$ cat config.mk
export PLATFORM = asap7
export DESIGN_NAME = mem_write_buffer
export DESIGN_NICKNAME = d
export VERILOG_FILES = /design/src/rtl/mem_write_buffer.sv
export SDC_FILE = /design/constraint.sdc
export NUM_CORES = 1
export LEC_CHECK = 0
export ABC_AREA = 1
export BUFFER_PORTS_ARGS = -buffer_cell BUFx2_ASAP7_75t_R
export CORE_MARGIN = 1
export CORE_UTILIZATION = 50
export CORNER = WC
export DETAILED_ROUTE_END_ITERATION = 8
export PLACE_DENSITY = 0.71
export SYNTH_ARGS = -nofsm -noshare
export SYNTH_HDL_FRONTEND = slang
export SYNTH_SLANG_ARGS = --single-unit
export TNS_END_PERCENT = 5
$ cat constraint.sdc
# times in ps, capacitances in fF
create_clock -name clk -period 530 [get_ports clk]
set_clock_uncertainty 5 [all_clocks]
set_input_delay 79.5 -clock clk [delete_from_list [all_inputs] [get_ports clk]]
set_output_delay 79.5 -clock clk [all_outputs]
set_load 2 [all_outputs]
$ cat src/rtl/mem_write_buffer.sv
// mem_write_buffer: posted-write FIFO between the cache memory-side port and
// external memory. Writes retire in one cycle and drain in the background;
// reads bypass buffered writes.
// Build option WBUF_FWD_EN: when defined, reads that hit a buffered write are
// served from the buffer (newest match). When undefined, a read waits for the
// buffer to drain fully and is always served by memory.
module mem_write_buffer #(
   parameter int unsigned ADDR_WIDTH = 32,
   parameter int unsigned DATA_WIDTH = 32,
   parameter int unsigned DEPTH      = 4
) (
   input  logic                  clk,
   input  logic                  rst_n,
   input  logic [ADDR_WIDTH-1:0] up_addr,
   input  logic                  up_rd,
   input  logic                  up_wr,
   input  logic [DATA_WIDTH-1:0] up_wdata,
   output logic [DATA_WIDTH-1:0] up_rdata,
   output logic                  up_ready,
   output logic [ADDR_WIDTH-1:0] dn_addr,
   output logic                  dn_rd,
   output logic                  dn_wr,
   output logic [DATA_WIDTH-1:0] dn_wdata,
   input  logic [DATA_WIDTH-1:0] dn_rdata,
   input  logic                  dn_ready,
   output logic                  empty
);

   localparam int unsigned PTR_W = (DEPTH > 1) ? $clog2(DEPTH) : 1;
   localparam int unsigned CNT_W = PTR_W + 1;

   typedef enum logic [1:0] {S_IDLE, S_RD, S_RESP, S_WR} state_e;

   state_e                state_q, state_d;
   logic [PTR_W-1:0]      head_q, head_d;
   logic [PTR_W-1:0]      tail_q, tail_d;
   logic [CNT_W-1:0]      count_q, count_d;
   logic                  up_ready_q, up_ready_d;
   logic [DATA_WIDTH-1:0] up_rdata_q, up_rdata_d;
   logic                  dn_rd_q, dn_rd_d;
   logic                  dn_wr_q, dn_wr_d;
   logic [ADDR_WIDTH-1:0] dn_addr_q, dn_addr_d;
   logic [DATA_WIDTH-1:0] dn_wdata_q, dn_wdata_d;
   logic                  empty_q, empty_d;

   logic [ADDR_WIDTH-1:0] ent_addr_q [DEPTH];
   logic [DATA_WIDTH-1:0] ent_data_q [DEPTH];

   logic                  rd_pending;
   logic                  rd_hit;
   logic                  rd_go;
   logic [DATA_WIDTH-1:0] hit_data;
   logic                  push;
   logic                  pop;

   // A request is only considered while no completion pulse is showing,
   // so a held request is never taken twice.
   assign rd_pending = up_rd & ~up_ready_q;
   assign pop        = (state_q == S_WR) & dn_ready;
   assign push       = up_wr & ~up_ready_q & ((count_q != CNT_W'(DEPTH)) | pop);

`ifdef WBUF_FWD_EN
   logic hit;

   // Scan oldest to newest so the newest matching entry wins
   always_comb begin
      hit      = 1'b0;
      hit_data = '0;
      for (int unsigned k = 0; k < DEPTH; k++) begin
         if ((CNT_W'(k) < count_q) &&
             (ent_addr_q[head_q + PTR_W'(k)][ADDR_WIDTH-1:2] == up_addr[ADDR_WIDTH-1:2])) begin
            hit      = 1'b1;
            hit_data = ent_data_q[head_q + PTR_W'(k)];
         end
      end
   end

   assign rd_hit = rd_pending & hit;
   assign rd_go  = rd_pending & ~hit;
`else
   assign hit_data = '0;
   assign rd_hit   = 1'b0;
   assign rd_go    = rd_pending & (count_q == '0);
`endif

   // Next-state: pointers, count, FSM and all registered outputs
   always_comb begin
      state_d    = state_q;
      head_d     = head_q;
      tail_d     = tail_q;
      up_ready_d = 1'b0;
      up_rdata_d = up_rdata_q;
      dn_rd_d    = dn_rd_q;
      dn_wr_d    = dn_wr_q;
      dn_addr_d  = dn_addr_q;
      dn_wdata_d = dn_wdata_q;

      if (push) tail_d = tail_q + PTR_W'(1);
      if (pop)  head_d = head_q + PTR_W'(1);
      count_d = count_q + CNT_W'(push) - CNT_W'(pop);

      if (push) up_ready_d = 1'b1;
      if (rd_hit) begin
         up_ready_d = 1'b1;
         up_rdata_d = hit_data;
      end

      case (state_q)
         S_IDLE: begin
            if (rd_go) begin
               state_d   = S_RD;
               dn_rd_d   = 1'b1;
               dn_addr_d = up_addr;
            end else if (count_q != '0) begin
               state_d    = S_WR;
               dn_wr_d    = 1'b1;
               dn_addr_d  = ent_addr_q[head_q];
               dn_wdata_d = ent_data_q[head_q];
            end
         end
         S_RD: begin
            if (dn_ready) begin
               state_d    = S_RESP;
               dn_rd_d    = 1'b0;
               up_rdata_d = dn_rdata;
               up_ready_d = 1'b1;
            end
         end
         S_RESP: state_d = S_IDLE;
         S_WR: begin
            if (dn_ready) begin
               state_d = S_IDLE;
               dn_wr_d = 1'b0;
            end
         end
         default: state_d = S_IDLE;
      endcase

      empty_d = (count_d == '0) && (state_d != S_WR);
   end

   // Control and output registers
   always_ff @(posedge clk or negedge rst_n) begin
      if (!rst_n) begin
         state_q    <= S_IDLE;
         head_q     <= '0;
         tail_q     <= '0;
         count_q    <= '0;
         up_ready_q <= 1'b0;
         up_rdata_q <= '0;
         dn_rd_q    <= 1'b0;
         dn_wr_q    <= 1'b0;
         dn_addr_q  <= '0;
         dn_wdata_q <= '0;
         empty_q    <= 1'b1;
      end else begin
         state_q    <= state_d;
         head_q     <= head_d;
         tail_q     <= tail_d;
         count_q    <= count_d;
         up_ready_q <= up_ready_d;
         up_rdata_q <= up_rdata_d;
         dn_rd_q    <= dn_rd_d;
         dn_wr_q    <= dn_wr_d;
         dn_addr_q  <= dn_addr_d;
         dn_wdata_q <= dn_wdata_d;
         empty_q    <= empty_d;
      end
   end

   // Entry storage; contents are qualified by count, so no reset needed
   always_ff @(posedge clk) begin
      if (push) begin
         ent_addr_q[tail_q] <= up_addr;
         ent_data_q[tail_q] <= up_wdata;
      end
   end

   assign up_ready = up_ready_q;
   assign up_rdata = up_rdata_q;
   assign dn_rd    = dn_rd_q;
   assign dn_wr    = dn_wr_q;
   assign dn_addr  = dn_addr_q;
   assign dn_wdata = dn_wdata_q;
   assign empty    = empty_q;

endmodule

==> Yosys cells after proc, flatten, opt, wreduce, memory -nomap -nowiden <==
Memories as Yosys holds them, arrays and structs flattened. A register that Yosys moved wholly into a read port is not among the register bits.
Index checks and enable logic that the tools add are counted.
{ "totals": {"ff_bits": 77, "ramBits": 256, "input_bits": 101, "output_inout_bits": 100, "memories": 2} }
{ "mem_list": {"columns": ["memory", "depth", "width", "rd", "rd_ports_with_merged_regs", "wr", "line_no", "rtl"], "rows": [
  ["ent_addr_q", 4, 32, 1, 0, 1, "46", "logic [ADDR_WIDTH-1:0] ent_addr_q [DEPTH];"],
  ["ent_data_q", 4, 32, 1, 1, 1, "47", "logic [DATA_WIDTH-1:0] ent_data_q [DEPTH];"]
]} }
{ "op_classes": {"n_addsub": 4, "n_eq_ne": 10, "mux": 19, "bitwise": 8, "reduce_logical": 14} }
{ "ops": {"columns": ["operator", "n"], "rows": [
  ["32-bit 2-to-1 mux", 4],
  ["2-bit inequality test (second input constant)", 6],
  ["1-bit 2-to-1 mux", 8],
  ["2-bit 2-to-1 mux", 4],
  ["2-bit one-hot mux with 4 select lines", 1],
  ["3-bit zero test", 2],
  ["3-bit AND reduction", 2],
  ["2-bit nonzero test", 3],
  ["1-bit bitwise AND", 5],
  ["2-bit by 1-bit adder with 2-bit output (second input constant)", 2],
  ["2-bit == test (second input constant)", 2],
  ["1-bit one-hot mux with 2 select lines", 2],
  ["2-bit AND reduction", 2],
  ["4-bit AND reduction", 1],
  ["3-bit by 1-bit adder with 3-bit output", 1],
  ["3-bit inequality test (second input constant)", 1],
  ["3-bit nonzero test", 1],
  ["3-bit by 1-bit subtractor with 3-bit output", 1],
  ["2-bit by 1-bit == test with 1-bit output (second input constant)", 1],
  ["2-bit zero test", 1],
  ["1-bit inverter", 2],
  ["1-bit logical AND", 1],
  ["1-bit zero test", 1],
  ["1-bit bitwise OR", 1]
]} }

==> Depth between registers and ports, before layout <==
Gate-level depths: netlist of the first run.
{ "logic_depth": {"depth_word": 8, "depth_mapped": 8, "mapped_depth_nobuf": 8} }

==> Worst setup path after synthesis of the first run <==
Ideal clock, no wire load.
{ "synth_timing": {"path_type": "reg2reg", "from": "reg state_q[0]", "to": "reg empty_q (netlist: empty)", "setup_ps": 36.9, "arrival_time_ps": 420.5, "required_ps": 488.1, "slack_ps": 67.7, "stages_incl_launch_ff": 9, "n_path_buf": 0, "synth_period_minus_slack_ps": 462.3, "path_cell_list": "DFFASRHQNx1 > NOR2x2 > NAND2x2 > NOR2x1 > OAI21x1 > FAx1 > INVx1 > NAND3x1 > AOI21x1"} }
{ "synth_between": {"elab_chain_len": 8, "elab_cells_between_ends": 17, "cone_classes": "add/sub (2); eq/ne (4); mux (5); bitwise (3); reduce/logical (3)"} }
{ "synth_rtl": {"columns": ["element", "line_no", "rtl"], "rows": [
  ["start, declared", "34", "state_e state_q, state_d;"],
  ["start signal, assigned", "157", "state_q <= state_d;"],
  ["2-bit == test *", "59", "assign pop = (state_q == S_WR) & dn_ready;"],
  ["1-bit bitwise AND *", "59", null],
  ["1-bit bitwise OR", "60", "assign push = up_wr & ~up_ready_q & ((count_q != CNT_W'(DEPTH)) | pop);"],
  ["1-bit bitwise AND", "60", null],
  ["3-bit by 1-bit adder with 3-bit output", "100", "count_d = count_q + CNT_W'(push) - CNT_W'(pop);"],
  ["3-bit by 1-bit subtractor with 3-bit output *", "100", null],
  ["named net count_d[1]", "37", "logic [CNT_W-1:0] count_q, count_d;"],
  ["3-bit zero test *", "139", "empty_d = (count_d == '0) && (state_d != S_WR);"],
  ["1-bit logical AND *", "139", null],
  ["named net empty_d", "44", "logic empty_q, empty_d;"],
  ["end signal, assigned", "167", "empty_q <= empty_d;"],
  ["end, declared", "44", null]
]} }
Mark *: on every way through the listed nets, which the timed path passes. The rest lies on a longest branch.
A chain may end at the register's enable or synchronous reset.

==> Worst setup path after layout of the first run <==
{ "layout_timing": {"from": "reg state_q[1]", "to": "mem ent_addr_q[0][30]"} }
{ "layout_between": {"elab_chain_len": 6} }
{ "layout_rtl": {"columns": ["element", "line_no", "rtl"], "rows": [
  ["2-bit == test", "59", null],
  ["1-bit bitwise AND", "59", null],
  ["1-bit bitwise OR", "60", null],
  ["1-bit bitwise AND", "60", null],
  ["1-bit 2-to-1 mux", "173", "if (push) begin"],
  ["1-bit 2-to-1 mux (not written as such)", "174", "ent_addr_q[tail_q] <= up_addr;"],
  ["end, declared", "46", null]
]} }
Every way passes these cells.

==> metrics.md, run 1 <==
| Metric | Value |
|---|---|
| Clock share of power | 13.7% |
| Final wirelength | ~5200 um |
| Post-synthesis xor/xnor area fraction | less than 1% |
| Net count reported at finish | between 2000 and 2500 |
| Crit path max fanout | 32 |
| Switch Pwr | roughly 0.0014 W |
| Drt drc | 0 |
| Combinational Power Share | approximately 48% |
| WL M3 | 2540 um |
| Crit path required time | approximately 630 ps |
| Htree depth | 1 |
| Clock latency on the worst-skew pair | between 100 and 150 ps |
| Largest family of logic cells by synthesized area | compound AO/OA/AOI/OAI gates |
| Critical path arrival | 611 ps |
| Hold_sp | up_wdata[4] |
| Starting density of the core | between 50 and 60% |
| Root Driver | BUFx8 |
| Share of post-route cells with drive strength above 1 | between 20 and 25% |
| Sink Count | 365 |
| Peak supply drop | ~5.8 mV |
| Final setup violation count | 0 |
| Mapped Avg Cell Area | 0.137 um2 |
| Post-synth top flop | DFFHQNx1 |
| Initial DRC Count | ~280 |
| Ys Warns | 1 |
| Routed len/inst | about 2.1 um |
| Total I/O pin count | 201 |
| Reg2reg path depth | 7 |
| Area Growth Syn to Fin | 14.6% |
| Clk slew on worst S/H paths | between 20 and 30 ps |
| Clock buffer depth | 3 |
| R2r setup slk | roughly 20 ps |
| Final setup TNS | 0 ps |
| End of the worst hold path | ent_data_q[2][4] |
| Die height | between 20 and 25 um |
| Total CTS buffers | 21 |
| Final slew viol count | 0 |
| Leak pwr | a little over 3000 nW |
| DRT M2 WL | approximately 2100 um |
| Worst slew margin | 18.2% |
| Critical R2R Launch | state_q[1] |
| Final number of hold-violating endpoints | 0 |
| Die outline width | 24.7 um |
| Critical Path Source | state_q[1] |
| Nature of the critical path endpoint | register |
| CTS tree | done |
| GP Congestion | 0.552 |
| FFs w/ async S/R, synth | 29.9% |
| Status | completed |
| Max Cap Violations | 0 |
| M4 routed WL | 488 um |
| Rows | 83 |
| Mapped Cells | ~1900 |
| PortBufs | 200 |
| Max Fclk | ~2000 MHz |
| Synthesized cell area | 258 um2 |
| Switching Share | between 30% and 40% |
| Type of the tightest min-delay check | in -> reg |
| Minimum clock period | 510 ps |
| Top-count cell post-synth | OAI21x1 |
| Full die area | between 600 and 700 um2 |
| Detailed Place HPWL | ~3500 um |
| Post-DRT Antenna Nets | 0 |
| Post-synthesis adder-cell area fraction | less than 1% |
| Final total power | approximately 0.0036 W |
| Cell taking the most area after synthesis | DFFHQNx1 |
| Via count | around 17000 |
| Sequential cell area | 116 um2 |
| Pin count of the biggest net entering global routing | 97 |
| GRT Total Usage | 10.4% |
| Drt first pass iters | 4 |
| Min Hold Slack | approximately 5.8 ps |
| Synth cell types | 26 |
| RSZ-0062 raised after global routing | false |
| Seq/Total Area, Yosys | 45.0% |
| Pwr Density | 12300 mW/mm2 |
| Capturing point of the worst reg2reg path | ent_addr_q[0][30] |
| Post-synthesis compound-gate area fraction | between 30% and 40% |
| Simple-Gate Fraction of Synth Area | just under 9% |
| Startpoint types | register |
| Setup CP Type | reg -> reg |
| First-pass GRT wire length | 8390 um |
| Post-synth top area share | around 29% |
| Core Region | roughly 500 um2 |
| Top cells by count, synth | 483 x OAI21x1, 307 x INVx1, 256 x DFFHQNx1 |
| Vias in the first global route | about 16000 |
| # fillers | roughly 2500 |
| Via density | 7.10 |
| Reg power frac | between 30% and 40% |
| Hold Path Stages | 4 |
| Internal | between 0.002 and 0.0025 W |
| GRT overflow | 0 |
| FF+latch count, synth | ~370 |
| Worst-margin pin slew | about 260 ps |
| Final Cycle Share | 96.2% |
| Ranking of synthesized cells by area | DFFHQNx1 29%, OAI21x1 22%, DFFASRHQNx1 16% |
| N_diodes | 0 |
| Multi-input gate area | ~120 um2 |
## stage by stage
step	setup slack, ps	instances	cell area, um2	utilization (%)
global route	0.142	2456	295	58.2
finish	20.1	2456	295	58.2
floorplan	67.7	1988	262	-
CTS	24.6	2456	295	58.2
global placement	39.3	2283	276	54.5
detailed placement	29.6	2283	276	54.5
## layout by cell type (no fill, tap or decap), types with 2 or more instances in the layout
cell | Yosys | final
OAI21x1 | 483 | 483
BUFx2 | 89 | 355
INVx1 | 307 | 304
DFFHQNx1 | 256 | 256
NAND2x1 | 142 | 142
AOI21x1 | 133 | 133
AO21x1 | 129 | 129
DFFASRHQNx1 | 109 | 109
TIEHIx1 | 1 | 109
OA21x2 | 64 | 64
AND2x2 | 40 | 40
NOR2x1 | 37 | 37
BUFx6f | 0 | 25
BUFx16f | 0 | 18
BUFx3 | 37 | 14
AOI211x1 | 11 | 11
NOR3x1 | 11 | 11
BUFx5 | 0 | 10
XOR2x2 | 6 | 6
INVx4 | 0 | 5
INVx3 | 0 | 4
NAND2x2 | 3 | 3
NAND3x1 | 3 | 3
BUFx8 | 0 | 3
BUFx24 | 0 | 3
INVx5 | 0 | 3
BUFx10 | 0 | 2
## area by class of cell
cell class	instances	share of cell area [%]
clock buffer	28	2.77
clock inverter	10	0.311
inverter	308	4.61
multi-input combinational	1068	39.0
sequential	365	39.3
tap	166	1.64
tie	109	1.61
timing repair buffer	402	10.8
## worst max-delay path: stages (launching register included)
cell         delay [ps]
DFFASRHQNx1         121
NOR2x2               34
NAND2x2              33
AOI21x1              53
AND2x2               97
BUFx6f               79
NAND2x1              29
OAI21x1              16
## power groups by stage
stage          logic [W]  clock network [W]  registers, W
2_1_floorplan    0.00147                  0       0.00140
3_3_place_gp     0.00170                  0       0.00142
3_5_place_dp     0.00172                  0       0.00142
4_1_cts          0.00174           0.000502       0.00140
5_1_grt          0.00183           0.000520       0.00142
6_report         0.00173           0.000495       0.00140
## timing repair
item / 4_1_cts / 5_1_grt
setup buffers: 0 / 0
hold endpoints to repair: 350 / 0
hold buffers: 135 / 0
## layer usage
layer	vias up	part of all wire (%)	GRT usage (%)
M1	6733	-	-
M2	9661	40	25.6
M3	909	48	21.1
M4	129	9.3	2.04
M5	0	2.5	1.85
M6	0	0	0
M7	-	0	0
## worst max path at each step
| stage | end | slack (ps) | depth (start not counted) |
|---|---|---|---|
| finish | ent_addr_q[0][30] | 20 | 7 |
| global route | ent_addr_q[0][28] | 0.1 | 7 |
| CTS | ent_addr_q[0][25] | 25 | 7 |
| detailed placement | ent_addr_q[0][26] | 30 | 7 |
| global placement | ent_addr_q[0][22] | 39 | 7 |
| floorplan | empty | 68 | 8 |
## cells by family (layout without fill, tap and decap cells)
kind of cell             count (synthesis)  in the layout
adder cells (fa/ha/maj)                  1              1
XOR/XNOR                                 6              6
AND/OR/NAND/NOR                        240            240
other                                    1            109
flip-flops                             365            365
buffers and inverters                  446            748
AO/OA/AOI/OAI                          821            821
## registers in the layout, summed over array words and instances (netlist names), 2 cells and up
signal / count
count_q: 3
ent_addr_q: 128
state_q: 2
up_rdata: 32
tail_q: 2
ent_data_q: 128
head_q: 2
dn_addr: 32
dn_wdata: 32
Note: power is estimated with default switching activity, not from simulation.
==> run 2: changes to the inputs <==
- CTS_BUF_LIST: not set -> BUFx4_ASAP7_75t_R BUFx8_ASAP7_75t_R BUFx16f_ASAP7_75t_R
==> run 2 against run 1 <==
  * Count of clock-buffer cells in the layout fell by 2
  * Worst hold slack improved by 0.90 ps
  * Final cell count did not move
  * Sequential power barely moved
  * Largest cell class unchanged
  * Highest routed layer unchanged
==> metrics.md, run 2 (synthesis gave the netlist of run 1 again) <==
| Metric | Value |
|---|---|
| Post-DRT Antenna Nets | 0 |
| Initial DRC Count | around 300 |
| M4 routed WL | roughly 490 um |
| Crit path required time | 625 ps |
| Post-route cell area | 295 um2 |
| Crit path max fanout | 32 |
| Die outline width | between 20 and 25 um |
| Critical Path Source | count_q[0] |
| Pre-CTS setup slack | 29.6 ps |
| Capturing point of the worst reg2reg path | ent_addr_q[0][27] |
| Hold-fix buffers at CTS | around 140 |
| Routed len/inst | between 2 and 2.5 um |
| Critical path arrival | between 600 and 700 ps |
| Share of post-route cells with drive strength above 1 | between 20% and 30% |
| R2r setup slk | ~17 ps |
| RSZ-0062 raised after global routing | false |
| Min Hold Slack | approximately 6.7 ps |
| Starting density of the core | around half |
| Core Util, Final | ~58% |
| Net count reported at finish | roughly 2400 |
| Cell Chain, Critical Path | NAND2x1 > NOR2x1 > AOI21x1 > AND2x2 > BUFx6f > NAND2x1 > OAI21x1 |
| First-pass GRT wire length | approximately 8400 um |
| GRT Total Usage | between 10% and 20% |
| Total CTS buffers | 21 |
| DRT M2 WL | approximately 2100 um |
| Detailed Place HPWL | ~3500 um |
| Max Cap Violations | 0 |
| Type of the tightest min-delay check | in -> reg |
| Core Region | 507 um2 |
| Via count | about 18000 |
| Via density | 7.13 |
| Full die area | about 610 um2 |
| Top delay family on crit path | simple AND/OR/NAND/NOR gates |
| PortBufs | 200 |
| Top sig layer | M5 |
| Peak supply drop | between 5 and 6 mV |
| Rows | just over 80 |
| Pwr Density | 12200 mW/mm2 |
| Sink Count | roughly 370 |
| CP max stage delay | 110 ps |
| Status | completed |
| GP Congestion | between 0.5 and 0.6 |
| Worst slew margin | 18.2% |
| Leak pwr | between 3000 and 4000 nW |
| Top flop regs | ent_addr_q: 128 flops, ent_data_q: 128 flops |
| Area Growth Syn to Fin | 14.4% |
| Final number of hold-violating endpoints | 0 |
| Minimum clock period | 513 ps |
| Root Driver | BUFx8 |
| Drt first pass iters | 4 |
| Final setup violation count | 0 |
| Max Fclk | slightly below 2000 MHz |
| Reg2reg path depth | 7 |
| Worst Path Buf+Inv | 1 |
| Cell mode on critical path | NAND2x1 |
| Worst setup path end | ent_addr_q[0][27] |
| GRT overflow | 0 |
| Critical R2R Launch | count_q[0] |
| Final Cycle Share | a little over nine tenths |
| Die height | 24.7 um |
| Startpoint types | register |
| Final slew viol count | 0 |
| Htree depth | 1 |
| N_diodes | 0 |
| Clock latency on the worst-skew pair | 133 ps |
| Commonest non-fill, non-tap cell in the layout | OAI21x1 |
| Nature of the critical path endpoint | register |
| CTS tree | done |
| Critical path's slowest cell | DFFASRHQNx1 |
| Commonest non-fill, non-tap cells in the layout | 483 x OAI21x1, 353 x BUFx2, 304 x INVx1 |
| Vias in the first global route | 16200 |
| Clk slew on worst S/H paths | about 26 ps |
| Final setup TNS | 0 ps |
| Final worst setup slack | about 17 ps |
| Post-DP Area | around 280 um2 |
| Total I/O pin count | around 200 |
| WP depth | 7 |
| Pin count of the biggest net entering global routing | 97 |
| Clock buffer depth | 3 |
| WL M3 | 2540 um |
| Final wirelength | 5240 um |
| # Post-CTS Setup Buffers | 0 |
| Drt drc | 0 |
| Worst-margin pin slew | about 260 ps |
| # fillers | roughly 2500 |
| Setup CP Type | reg -> reg |
## run 2: changes by cell type in the layout (fill, tap and decap cells not counted), sizes merged
cell,before,now
INV,318,320
BUF,430,428
## run 2: where the power goes
group / switching (W) / internal (W)
registers: 0.000197 / 0.00120
logic: 0.00101 / 0.000711
clock network: 0.000229 / 0.000242
## run 2: tightest hold or removal path: stages
cell and delay (ps):
BUFx2 23, BUFx2 31, NAND2x1 20, OAI21x1 13
## run 2: how the worst min path moves through the flow
stage	end	slack [ps]	start	cells past startpoint
global route	ent_data_q[2][4]	1	up_wdata[4]	4
floorplan	empty	32	rst_n	0
CTS	ent_data_q[2][4]	2	up_wdata[4]	4
detailed placement	ent_addr_q[2][6]	70	ent_addr_q[2][6]	1
finish	ent_data_q[2][18]	7	up_wdata[18]	4
global placement	ent_data_q[0][8]	70	ent_data_q[0][8]	1
## run 2: metrics by stage
step | power (W) | cells
after detailed placement | 0.00314 | 2283
after global routing | 0.00374 | 2456
after CTS | 0.00362 | 2456
after floorplan | 0.00287 | 1988
final | 0.00360 | 2456
after global placement | 0.00311 | 2283
## run 2: cell type report
class	instances	area (um2)	share of cell area [%]
clock buffers	26	7.46	2.53
clock inverters	12	1.04	0.351
inverters	308	13.6	4.62
multi-input cells	1068	115	39.1
flip-flops and latches	365	116	39.4
well taps	166	4.84	1.64
tie cells	109	4.77	1.62
repair buffers	402	31.8	10.8
## run 2: metal layers
layer,global-route usage [%],vias to the layer above
M7,0,-
M6,0,0
M5,1.85,0
M4,2.03,124
M3,21.1,925
M2,25.6,9719
M1,-,6733
